**src/rtl/regfile_wb_queue_if.sv**
```systemverilog
// Write-back queue bus: memory/ALU write sources, register-file write port,
// forwarding lookup ports and queue status.
interface regfile_wb_queue_if #(
  parameter int PTR_W = 2
);
  logic             mem_valid;
  logic [4:0]       mem_addr;
  logic [31:0]      mem_data;
  logic             alu_valid;
  logic [4:0]       alu_addr;
  logic [31:0]      alu_data;
  logic             in_ready;
  logic [4:0]       wb_addr;
  logic [31:0]      wb_data;
  logic [4:0]       fwd1_addr;
  logic             fwd1_hit;
  logic [31:0]      fwd1_data;
  logic [4:0]       fwd2_addr;
  logic             fwd2_hit;
  logic [31:0]      fwd2_data;
  logic [PTR_W:0]   count;
  logic             overflow;

  modport master (
    output mem_valid, mem_addr, mem_data,
    output alu_valid, alu_addr, alu_data,
    output fwd1_addr, fwd2_addr,
    input  in_ready, wb_addr, wb_data,
    input  fwd1_hit, fwd1_data, fwd2_hit, fwd2_data,
    input  count, overflow
  );

  modport slave (
    input  mem_valid, mem_addr, mem_data,
    input  alu_valid, alu_addr, alu_data,
    input  fwd1_addr, fwd2_addr,
    output in_ready, wb_addr, wb_data,
    output fwd1_hit, fwd1_data, fwd2_hit, fwd2_data,
    output count, overflow
  );
endinterface

```
**src/rtl/regfile_wb_queue.sv**
```systemverilog
// In-order write-back queue: merges memory and ALU register writes, drains one
// per cycle to the register file and forwards still-pending values to decode.
module regfile_wb_queue #(
  parameter int DEPTH = 4,
  parameter int PTR_W = 2
) (
  input logic               clk,
  input logic               rst,
  regfile_wb_queue_if.slave bus
);

  localparam logic [PTR_W:0] RDY_MAX = (PTR_W+1)'(DEPTH - 2);

  logic [4:0]       q_addr [DEPTH];
  logic [31:0]      q_data [DEPTH];
  logic [DEPTH-1:0] q_vld;
  logic [PTR_W-1:0] head;
  logic [PTR_W-1:0] tail;
  logic [PTR_W:0]   cnt;
  logic [4:0]       wb_addr_p1;
  logic [31:0]      wb_data_p1;
  logic             ovf;

  logic             mem_w;
  logic             alu_w;
  logic             enq_mem;
  logic             enq_alu;
  logic [1:0]       enq_n;
  logic             deq;
  logic [PTR_W-1:0] alu_slot;
  logic [32:0]      fwd1_res;
  logic [32:0]      fwd2_res;

  // r0 writes are architectural no-ops, so they are neither queued nor counted as offers
  assign mem_w    = bus.mem_valid && (bus.mem_addr != 5'd0);
  assign alu_w    = bus.alu_valid && (bus.alu_addr != 5'd0);
  assign bus.in_ready = (cnt <= RDY_MAX);
  assign enq_mem  = bus.in_ready && mem_w;
  assign enq_alu  = bus.in_ready && alu_w;
  assign enq_n    = {1'b0, enq_mem} + {1'b0, enq_alu};
  assign deq      = (cnt != '0);
  assign alu_slot = tail + PTR_W'(enq_mem);

  // Stage p0 -> p1: queue control, drain to the write-back register
  always_ff @(posedge clk) begin
    if (rst) begin
      head       <= '0;
      tail       <= '0;
      cnt        <= '0;
      q_vld      <= '0;
      wb_addr_p1 <= '0;
      wb_data_p1 <= '0;
      ovf        <= 1'b0;
    end else begin
      if (deq) begin
        wb_addr_p1    <= q_addr[head];
        wb_data_p1    <= q_data[head];
        q_vld[head]   <= 1'b0;
        head          <= head + 1'b1;
      end else begin
        wb_addr_p1 <= '0;
        wb_data_p1 <= '0;
      end
      if (enq_mem) q_vld[tail]     <= 1'b1;
      if (enq_alu) q_vld[alu_slot] <= 1'b1;
      tail <= tail + PTR_W'(enq_n);
      cnt  <= cnt + (PTR_W+1)'(enq_n) - (PTR_W+1)'(deq);
      if (!bus.in_ready && (mem_w || alu_w)) ovf <= 1'b1;
    end
  end

  always_ff @(posedge clk) begin
    if (enq_mem) begin
      q_addr[tail] <= bus.mem_addr;
      q_data[tail] <= bus.mem_data;
    end
    if (enq_alu) begin
      q_addr[alu_slot] <= bus.alu_addr;
      q_data[alu_slot] <= bus.alu_data;
    end
  end

  // Walk oldest to youngest so the last match left standing is the youngest
  function automatic logic [32:0] fwd_lookup(input logic [4:0] a);
    logic [32:0]      res;
    logic [PTR_W-1:0] idx;
    res = '0;
    idx = '0;
    if (a != 5'd0) begin
      if (wb_addr_p1 == a) res = {1'b1, wb_data_p1};
      for (int i = 0; i < DEPTH; i++) begin
        idx = head + PTR_W'(i);
        if (q_vld[idx] && (q_addr[idx] == a)) res = {1'b1, q_data[idx]};
      end
    end
    return res;
  endfunction

  always_comb begin
    fwd1_res = fwd_lookup(bus.fwd1_addr);
    fwd2_res = fwd_lookup(bus.fwd2_addr);
  end

  assign bus.fwd1_hit  = fwd1_res[32];
  assign bus.fwd1_data = fwd1_res[31:0];
  assign bus.fwd2_hit  = fwd2_res[32];
  assign bus.fwd2_data = fwd2_res[31:0];
  assign bus.wb_addr   = wb_addr_p1;
  assign bus.wb_data   = wb_data_p1;
  assign bus.count     = cnt;
  assign bus.overflow  = ovf;

endmodule

```
**src/flat_wrapper.sv**
```systemverilog
// flat-port wrapper written by rule: the top's interface ports become plain ports
module regfile_wb_queue_flat 
#(
  parameter int DEPTH = 4,
  parameter int PTR_W = 2
)
  (clk, rst, bus_mem_valid, bus_mem_addr, bus_mem_data, bus_alu_valid, bus_alu_addr, bus_alu_data, bus_fwd1_addr, bus_fwd2_addr, bus_in_ready, bus_wb_addr, bus_wb_data, bus_fwd1_hit, bus_fwd1_data, bus_fwd2_hit, bus_fwd2_data, bus_count, bus_overflow);
  regfile_wb_queue_if #(.PTR_W(PTR_W)) bus_i ();
  input logic clk;
  input logic rst;
  input wire logic [$bits(bus_i.mem_valid)-1:0] bus_mem_valid;
  input wire logic [$bits(bus_i.mem_addr)-1:0] bus_mem_addr;
  input wire logic [$bits(bus_i.mem_data)-1:0] bus_mem_data;
  input wire logic [$bits(bus_i.alu_valid)-1:0] bus_alu_valid;
  input wire logic [$bits(bus_i.alu_addr)-1:0] bus_alu_addr;
  input wire logic [$bits(bus_i.alu_data)-1:0] bus_alu_data;
  input wire logic [$bits(bus_i.fwd1_addr)-1:0] bus_fwd1_addr;
  input wire logic [$bits(bus_i.fwd2_addr)-1:0] bus_fwd2_addr;
  output wire logic [$bits(bus_i.in_ready)-1:0] bus_in_ready;
  output wire logic [$bits(bus_i.wb_addr)-1:0] bus_wb_addr;
  output wire logic [$bits(bus_i.wb_data)-1:0] bus_wb_data;
  output wire logic [$bits(bus_i.fwd1_hit)-1:0] bus_fwd1_hit;
  output wire logic [$bits(bus_i.fwd1_data)-1:0] bus_fwd1_data;
  output wire logic [$bits(bus_i.fwd2_hit)-1:0] bus_fwd2_hit;
  output wire logic [$bits(bus_i.fwd2_data)-1:0] bus_fwd2_data;
  output wire logic [$bits(bus_i.count)-1:0] bus_count;
  output wire logic [$bits(bus_i.overflow)-1:0] bus_overflow;
  assign bus_i.mem_valid = bus_mem_valid;
  assign bus_i.mem_addr = bus_mem_addr;
  assign bus_i.mem_data = bus_mem_data;
  assign bus_i.alu_valid = bus_alu_valid;
  assign bus_i.alu_addr = bus_alu_addr;
  assign bus_i.alu_data = bus_alu_data;
  assign bus_i.fwd1_addr = bus_fwd1_addr;
  assign bus_i.fwd2_addr = bus_fwd2_addr;
  assign bus_in_ready = bus_i.in_ready;
  assign bus_wb_addr = bus_i.wb_addr;
  assign bus_wb_data = bus_i.wb_data;
  assign bus_fwd1_hit = bus_i.fwd1_hit;
  assign bus_fwd1_data = bus_i.fwd1_data;
  assign bus_fwd2_hit = bus_i.fwd2_hit;
  assign bus_fwd2_data = bus_i.fwd2_data;
  assign bus_count = bus_i.count;
  assign bus_overflow = bus_i.overflow;
  regfile_wb_queue #(.DEPTH(DEPTH), .PTR_W(PTR_W)) u_core (.clk(clk), .rst(rst), .bus(bus_i));
endmodule
```
**config.mk**
```make
export PLATFORM = asap7
export DESIGN_NAME = regfile_wb_queue_flat
export DESIGN_NICKNAME = d
export VERILOG_FILES = /design/src/rtl/regfile_wb_queue_if.sv /design/src/rtl/regfile_wb_queue.sv /design/src/flat_wrapper.sv
export SDC_FILE = /design/constraint.sdc
export NUM_CORES = 1
export LEC_CHECK = 0
export BUFFER_PORTS_ARGS = -buffer_cell BUFx2_ASAP7_75t_R
export CORE_UTILIZATION = 61
export CORNER = WC
export DETAILED_ROUTE_END_ITERATION = 16
export PLACE_DENSITY = 0.84
export SETUP_SLACK_MARGIN = 5.0
export SYNTH_ARGS = -nofsm -noshare
export SYNTH_HDL_FRONTEND = slang
export SYNTH_SLANG_ARGS = --single-unit
```
**constraint.sdc**
```tcl
# times in ps, capacitances in fF
create_clock -name clk -period 755 [get_ports clk]
set_input_delay 75.5 -clock clk [delete_from_list [all_inputs] [get_ports clk]]
set_output_delay 75.5 -clock clk [all_outputs]
set_load 5 [all_outputs]
```
==> results.md, run 1 <==
- **final antenna-violating net count** 0
- **worst setup margin** -121.2 ps
- **worst hold slack after final layout** 4.765 ps
- **outcome** finished with violations
- **# DRC** 0
- **Filler Cell Count** 2051
- **Syn. warnings** 1
- **via count of the first global-routing pass** 18390
- **total area of multi-input combinational cells** 168.3 um^2
- **most frequent cells in the layout** 294 x AO21x1, 255 x OA211x2, 226 x NAND2x1
- **number of nets produced by synthesis** 2338
- **max-slew violation count** 0
- **cell area after synthesis** 257.4 um^2
- **first-pass GRT wire length** 10420 um
- **global route total overflow** 0
- **synthesized instance count** 2250
- **CP arrival** 801 ps
- **diode insertion count for antenna repair** 0
- **cell type with the highest aggregate area in the netlist** DFFHQNx1
- **fraction of the core area covered by cells at the end of the flow** 0.6687
- **violations in the final reports** setup timing
- **maximum fanout count along the critical path** 32
- **proportion of netlist area held by the largest area contributor** 0.2254
- **CTS buffer count** 17
- **placed insts** 2387
- **worst setup skew after layout** 9.544 ps
- **clock latency on the worst-skew pair** 135 ps
- **clock net sink count** 199
- **initial standard-cell utilization of the core** 0.6212
- **worst setup path class** reg2out
- **number of violations reported at the end of detailed-routing iteration 0** 872
- **required time worst endpoint** 680 ps
- **wire length on M2** 2562 um
- **sequential share of the synthesized area** 0.2254
- **pin count of the biggest net entering global routing** 96
- **share of final-layout standard cells stronger than drive strength 1** 0.4020
- **total global-route track usage** 0.1612
- **number of flip-flops and latches in the synthesized netlist** 199
- **leading register cell type out of synthesis** DFFHQNx1
- **number of H-tree levels** 4
- **final routed wirelength across all metal layers** 7203 um
- **number of ports placed on the die boundary** 196
- **core outline area** 414.4 um^2
- **Worst Setup End Kind** primary output
- **most frequent standard cell in the layout excluding fill and tap cells** AO21x1
- **Period minus WS final** 876.2 ps
- **buffer cell driving the clock tree root** BUFx4
- **average routed wire per standard cell** 2.927 um
- **classification of the worst-slack hold path** in2reg
- **total number of vias** 22730
- **ranking of synthesized cells by area** DFFHQNx1 23%, OA211x2 12%, AO21x1 10%
- **Cell Rows** 75
- **final number of hold-violating endpoints** 0
- **Max VDD drop** 2.073 mV
- **die area** 508.2 um^2
- **CTS tree** built
- **cell area power density** 5200 nW/um^2
- **final net count** 2386
- **routability congestion estimate** 0.6426
- **number of port buffers** 195
- **footprint of the flip-flops and latches** 58.13 um^2
- **worst slew pin tran** 238.8 ps
- **setup repair after global routing missed its margin** true
- **final worst-path cycle share** 1.161
- **via density per instance** 9.236
- **maximum root-to-sink buffer count** 2
- **static power due to leakage** 3743 nW
- **M4 wirelength from detailed routing** 1559 um
- **remaining max-slew budget at the tightest pin** 0.2538
- **final setup vio count** 66
- **clock slew at reported path FFs** 29 ps
- **maximum operating frequency** 1141 MHz
- **number of distinct standard cells referenced by the synthesized netlist** 39
- **DRT Pass-1 Iters** 6
- **ys async rst share** 0
- **detailed placer's ending HPWL** 5201 um
- **launching element type of the critical path** register
- **Layout Cells excl Fill** 2461
- **M3 wire length** 2922 um
- **die height** 22.54 um
- **post-synthesis to final-layout area growth** 7.646%
- **die width** 22.54 um
- **Avg Cell Area, Syn** 0.1144 um^2
- **number of max-cap violations** 0
-- stage by stage --
step                power, W  instance area [um^2]  setup slack (ps)  setup TNS (ps)
floorplan           0.001080                 257.4             81.15               0
global placement    0.001174                 260.2             18.80               0
detailed placement  0.001190                 260.2             11.13               0
CTS                 0.001404                 271.7            -108.5           -6652
global route        0.001475                 277.1            -139.1           -8120
finish              0.001441                 277.1            -121.2           -7106
-- worst max-delay path: stages, from the launching register on --
cell and delay [ps]:
DFFHQNx3 120, BUFx6f 44, BUFx12f 31, AND2x2 30
AO21x1 43, XNOR2x2 44, OR3x1 51, AO221x1 53
BUFx10 45, OA21x2 51, AO221x1 46, OA211x2 56
BUFx6f 33
-- power breakdown --
| group | internal (W) | total [W] | switching, W |
|---|---|---|---|
| logic | 0.000362 | 0.000734 | 0.000369 |
| registers | 0.000391 | 0.000498 | 0.000106 |
| clock network | 0.000106 | 0.000209 | 0.000103 |
-- metal layers --
metal	up-vias	track usage	share of wire
M7	-	0	0
M6	0	0	0.00069
M5	10	0.02085	0.021
M4	231	0.07736	0.22
M3	2710	0.2668	0.41
M2	11620	0.4307	0.36
M1	8154	-	-
-- cell usage after synthesis (3+ instances only) --
library cell  number
DFFHQNx1         199
OA211x2          255
OA21x2           167
AND2x2            56
OAI21x1           18
BUFx3             30
BUFx4f            32
OR4x1              5
XNOR2x2           31
BUFx2            203
OR5x1              4
AO211x2           13
OA22x2            37
AO221x1          120
NOR3x1             3
INVx1            203
BUFx6f             7
NOR2x1           117
INVx2              3
AO22x1            79
AO21x1           297
NAND2x1          229
OR2x2              5
XOR2x2             8
AOI21x1           43
AND3x1            42
OR3x1             28
-- worst paths after layout --
path,slack [ps],cells past startpoint,to,from
max,-121,12,bus_fwd2_data[12],u_core.head[0]
min,5,3,u_core.q_data[0][23],bus_mem_data[23]
max reg2reg,113,10,u_core.q_data[2][19],u_core.bus.count[1]
min reg2reg,98,1,u_core.q_addr[1][0],u_core.q_addr[1][0]
-- registers in the layout, summed over array words and instances (netlist names), named ones only --
register,cells
u_core.q_vld,4
u_core.bus.wb_addr,5
u_core.tail,2
u_core.bus.overflow,1
u_core.bus.count,3
u_core.bus.wb_data,32
u_core.q_data,128
u_core.head,2
u_core.q_addr,20
-- repair_timing --
item | 4_1_cts | 5_1_grt
setup buffers | 7 | 4
resized for setup | 113 | 119
setup endpoints to repair | 66 | 66
hold buffers | 10 | 11
gates cloned | 5 | 5
pin swaps | 3 | 10
hold endpoints to repair | 9 | 11
-- final cells by class --
class                           instances  share of cell area
Multi-Input combinational cell       1571              0.6075
Sequential cell                       199              0.2098
Timing Repair Buffer                  302              0.1090
Inverter                              207             0.03315
Clock buffer                           21             0.01599
Tap cell                              150             0.01578
Clock inverter                         11            0.008891
-- cell families (layout without fill, tap and decap cells) --
kind of cell    Yosys count  in the layout  share of synthesized area
flops                   199            199                     0.2254
compound gates         1035           1036                     0.4553
simple gates            494            494                     0.1703
fa+ha+maj                 2              2                   0.001019
xor+xnor                 39             39                    0.02430
buf+inv                 481            541                     0.1237
No activity file was read; power rests on OpenSTA's default activity.
==> run 2: changes to the inputs <==
--- a/config.mk
+++ b/config.mk
@@ -5,11 +5,12 @@
 export SDC_FILE = /design/constraint.sdc
 export NUM_CORES = 1
 export LEC_CHECK = 0
+export ABC_AREA = 1
 export BUFFER_PORTS_ARGS = -buffer_cell BUFx2_ASAP7_75t_R
-export CORE_UTILIZATION = 61
+export CORE_UTILIZATION = 62
 export CORNER = WC
 export DETAILED_ROUTE_END_ITERATION = 16
-export PLACE_DENSITY = 0.84
+export PLACE_DENSITY = 0.85
 export SETUP_SLACK_MARGIN = 5.0
 export SYNTH_ARGS = -nofsm -noshare
 export SYNTH_HDL_FRONTEND = slang
==> run 2 against run 1 <==
The run ends with slew limit, setup timing unresolved. Sequential cell count unchanged. Synthesized cell count increased by 13%. Die area increased by 8.1%. Worst setup slack improved by 45 ps.
==> results.md, run 2 <==
- **worst setup skew after layout** 12.57 ps, was 9.544 ps
- **via density per instance** 8.653, was 9.236
- **static power due to leakage** 4600 nW, was 3743 nW
- **power dissipated by switching net loads** 0.001098 W, was 0.0005778 W
- **final number of hold-violating endpoints** 0, unchanged
- **Syn. warnings** 1, unchanged
- **clock slew at reported path FFs** 22 ps, was 29 ps
- **DRT Pass-1 Iters** 4, was 6
- **most frequent cells in the layout** 361 x OAI21x1, 337 x NOR2x1, 298 x AO21x1, was 294 x AO21x1, 255 x OA211x2, 226 x NAND2x1
- **CP peak stage delay** 139 ps, was 120 ps
- **Period minus WS final** 831.2 ps, was 876.2 ps
- **Min-Delay Endpoint** u_core.q_data[2][27], was u_core.q_data[0][23]
- **total global-route track usage** 0.1761, was 0.1612
- **internal power of the cells** 0.001140 W, was 0.0008594 W
- **most instantiated cells after synthesis** 361 x OAI21x1, 347 x NOR2x1, 300 x AO21x1, 230 x INVx1, 208 x NAND2x1, was 297 x AO21x1, 255 x OA211x2, 229 x NAND2x1, 203 x BUFx2, 203 x INVx1
- **pin count of the biggest net entering global routing** 102, was 96
- **Worst Setup End Kind** primary output, unchanged
- **first-pass GRT wire length** 12380 um, was 10420 um
- **count of cells along the worst hold path** 3, unchanged
- **CTS buffer count** 17, unchanged
- **Filler Cell Count** 2043, was 2051
- **leading cell type by number of instances after synthesis** OAI21x1, was AO21x1
- **most frequent standard cell in the layout excluding fill and tap cells** OAI21x1, was AO21x1
- **CTS tree** built, unchanged
- **CP arrival** 756 ps, was 801 ps
- **cell type with the highest aggregate area in the netlist** DFFHQNx1, unchanged
- **die area** 549.2 um^2, was 508.2 um^2
- **Cell Rows** 79, was 75
- **sw frac** 0.4897, was 0.4010
- **number of flip-flops and latches in the synthesized netlist** 199, unchanged
- **footprint of the flip-flops and latches** 58.10 um^2, was 58.13 um^2
- **M4 wirelength from detailed routing** 1569 um, was 1559 um
- **# DRC** 0, unchanged
- **maximum operating frequency** 1203 MHz, was 1141 MHz
- **sequential fraction of design power** 0.258, was 0.346
- **Avg Cell Area, Syn** 0.1125 um^2, was 0.1144 um^2
- **worst r2r src** u_core.bus.count[0], was u_core.bus.count[1]
- **share of final-layout standard cells stronger than drive strength 1** 0.2779, was 0.4020
- **hold wc startpoint** bus_alu_data[27], was bus_mem_data[23]
- **reg-to-reg slack, setup** 133 ps, was 113 ps
- **launching element type of the critical path** register, unchanged
- **classification of the worst-slack hold path** in2reg, unchanged
- **diode insertion count for antenna repair** 0, unchanged
- **ranking of synthesized cells by area** DFFHQNx1 20%, OAI21x1 15%, NOR2x1 11%, was DFFHQNx1 23%, OA211x2 12%, AO21x1 10%
- **final worst-path cycle share** 1.101, was 1.161
- **detailed placer's ending HPWL** 6136 um, was 5201 um
- **core outline area** 456.1 um^2, was 414.4 um^2
- **via count of the first global-routing pass** 21920, was 18390
- **initial standard-cell utilization of the core** 0.6246, was 0.6212
- **wire length on M2** 2853 um, was 2562 um
- **maximum fanout count along the critical path** 12, was 32
- **final setup vio count** 66, unchanged
- **number of H-tree levels** 4, unchanged
- **number of violations reported at the end of detailed-routing iteration 0** 723, was 872
- **sequential share of the synthesized area** 0.2037, was 0.2254
- **outcome** finished with violations, unchanged
- **fraction of the core area covered by cells at the end of the flow** 0.7132, was 0.6687
- **Register-to-Register Path Depth** 10, unchanged
- **uppermost layer routed** M6, unchanged
- **proportion of netlist area held by the largest area contributor** 0.2037, was 0.2254
- **max-slew violation count** 34, was 0
- **Most flops, register** u_core.q_data, unchanged
- **Slowest-stage cell, CP** DFFHQNx3, unchanged
- **worst setup path class** reg2out, unchanged
- **final net count** 2878, was 2386
- **average routed wire per standard cell** 2.845 um, was 2.927 um
- **final routed wirelength across all metal layers** 8423 um, was 7203 um
- **total area of multi-input combinational cells** 200.8 um^2, was 168.3 um^2
- **Max VDD drop** 3.326 mV, was 2.073 mV
- **violations in the final reports** slew limit, setup timing, was setup timing
- **number of nets produced by synthesis** 2620, was 2338
- **clock latency on the worst-skew pair** 122 ps, was 135 ps
- **leading register cell type out of synthesis** DFFHQNx1, unchanged
- **remaining max-slew budget at the tightest pin** -0.04523, was 0.2538
- **max FFs per register** 128, unchanged
- **number of max-cap violations** 0, unchanged
- **Layout Cells excl Fill** 2961, was 2461
- **die width** 23.44 um, was 22.54 um
- **RR Endpoint** u_core.q_data[2][7], was u_core.q_data[2][19]
- **global route total overflow** 0, unchanged
- **die height** 23.44 um, was 22.54 um
- **M3 wire length** 3697 um, was 2922 um
- **worst setup margin** -76.25 ps, was -121.2 ps
- **number of port buffers** 195, unchanged
- **required time worst endpoint** 680 ps, about the same
- **cell area after synthesis** 284.9 um^2, was 257.4 um^2
- **post-synthesis to final-layout area growth** 14.18%, was 7.646%
- **worst slew pin tran** 334.5 ps, was 238.8 ps
- **buffer cell driving the clock tree root** BUFx8, was BUFx4
- **clock net sink count** 199, unchanged
- **cell area power density** 6894 nW/um^2, was 5200 nW/um^2
- **cells along the critical path** BUFx6f -> NOR2x2 -> AOI22x1 -> NAND2x1 -> AND2x2 -> NOR2x1 -> NAND2x2 -> NOR2x2 -> BUFx6f -> AOI21x1 -> OAI21x1 -> AOI21x1 -> BUFx3, was BUFx6f -> BUFx12f -> AND2x2 -> AO21x1 -> XNOR2x2 -> OR3x1 -> AO221x1 -> BUFx10 -> OA21x2 -> AO221x1 -> OA211x2 -> BUFx6f
- **synthesized instance count** 2532, was 2250
- **routability congestion estimate** 0.6876, was 0.6426
- **final antenna-violating net count** 0, unchanged
- **number of distinct standard cells referenced by the synthesized netlist** 37, was 39
- **maximum root-to-sink buffer count** 2, unchanged
- **sum of internal, switching and leakage power** 0.002243 W, was 0.001441 W
- **setup repair after global routing missed its margin** true, unchanged
- **placed insts** 2788, was 2387
- **clock network fraction of total power** 0.118, was 0.145
- **number of ports placed on the die boundary** 196, unchanged
- **ys async rst share** 0, unchanged
- **aggregate negative setup slack** -4138 ps, was -7106 ps
- **Comb pwr share** 0.624, was 0.509
- **total number of vias** 25620, was 22730
-- run 2: changes by cell type after synthesis, sizes merged, moves of 62 or more --
cell   before  now
NOR2      117  355
OA21      167   52
OAI22       0   62
AO221     120   32
AOI22       0   84
BUF       274  204
AND2       56  150
AOI21      43  158
AO22       80   11
OA211     255    0
OAI21      18  361
-- run 2: repair_timing --
| action | CTS | global route |
|---|---|---|
| cloned | 17 | 2 |
| hold buffers | 69 | 12 |
| setup buffers | 28 | 13 |
| pin swaps | 16 | 25 |
| resized for setup | 207 | 25 |
| setup endpoints to repair | 66 | 66 |
| endpoints found under the hold margin | 64 | 9 |
-- run 2: how the worst max path moves through the flow --
stage               slack, ps           endpoint            from  cells after the start
floorplan                 139  bus_fwd2_data[23]  u_core.head[0]                     12
global placement           31  bus_fwd1_data[30]  u_core.head[0]                     15
detailed placement         25   bus_fwd2_data[0]  u_core.head[0]                     13
CTS                       -61  bus_fwd1_data[20]  u_core.head[0]                     12
global route              -90  bus_fwd2_data[17]  u_core.head[0]                     12
finish                    -76   bus_fwd2_data[5]  u_core.head[0]                     13
-- run 2: power groups by stage --
stage,sequential [W],combinational [W],clock [W]
2_1_floorplan,0.000544,0.00109,0
3_3_place_gp,0.000576,0.00125,0
3_5_place_dp,0.000580,0.00127,0
4_1_cts,0.000572,0.00135,0.000264
5_1_grt,0.000582,0.00144,0.000272
6_report,0.000578,0.00140,0.000264
-- run 2: cell type report --
type                       count  share of cell area
clock buffer                  21             0.01945
inverter                     242             0.03393
multi-input combinational   1889              0.6172
sequential                   199              0.1786
clock inverter                11            0.008606
tap                          158             0.01416
timing repair buffer         441              0.1280
-- run 2: cells by family (layout without fill, tap and decap cells) --
family	after synthesis	in the layout	synth area share
AO/OA/AOI/OAI	1079	1079	0.4294
AND/OR/NAND/NOR	783	785	0.2531
buffers and inverters	446	715	0.09974
flip-flops	199	199	0.2037
XOR/XNOR	25	25	0.01412
-- run 2: per-stage QoR --
step	worst slack [ps]	hold slack [ps]	instance area, um^2
after floorplan	139.3	74.15	284.9
after global placement	31.37	76.50	297.2
after detailed placement	24.95	78.91	297.2
after CTS	-60.81	0.04317	322.1
after global routing	-89.85	-0.9651	325.3
final	-76.25	1.654	325.3
-- run 2: layer usage --
layer / track usage / vias up
M1: - / 9058
M2: 0.4337 / 13260
M3: 0.3174 / 2970
M4: 0.07725 / 324
M5: 0.03704 / 11
M6: 0 / 0
M7: 0 / -
-- run 2: critical path, delay by kind of cell, from the launching register on --
kind	cells	cell delay, ps
DFF	1	139
and+or+nand+nor	6	228
buffers and inverters	3	144
AOI/OAI and AO/OA	4	116
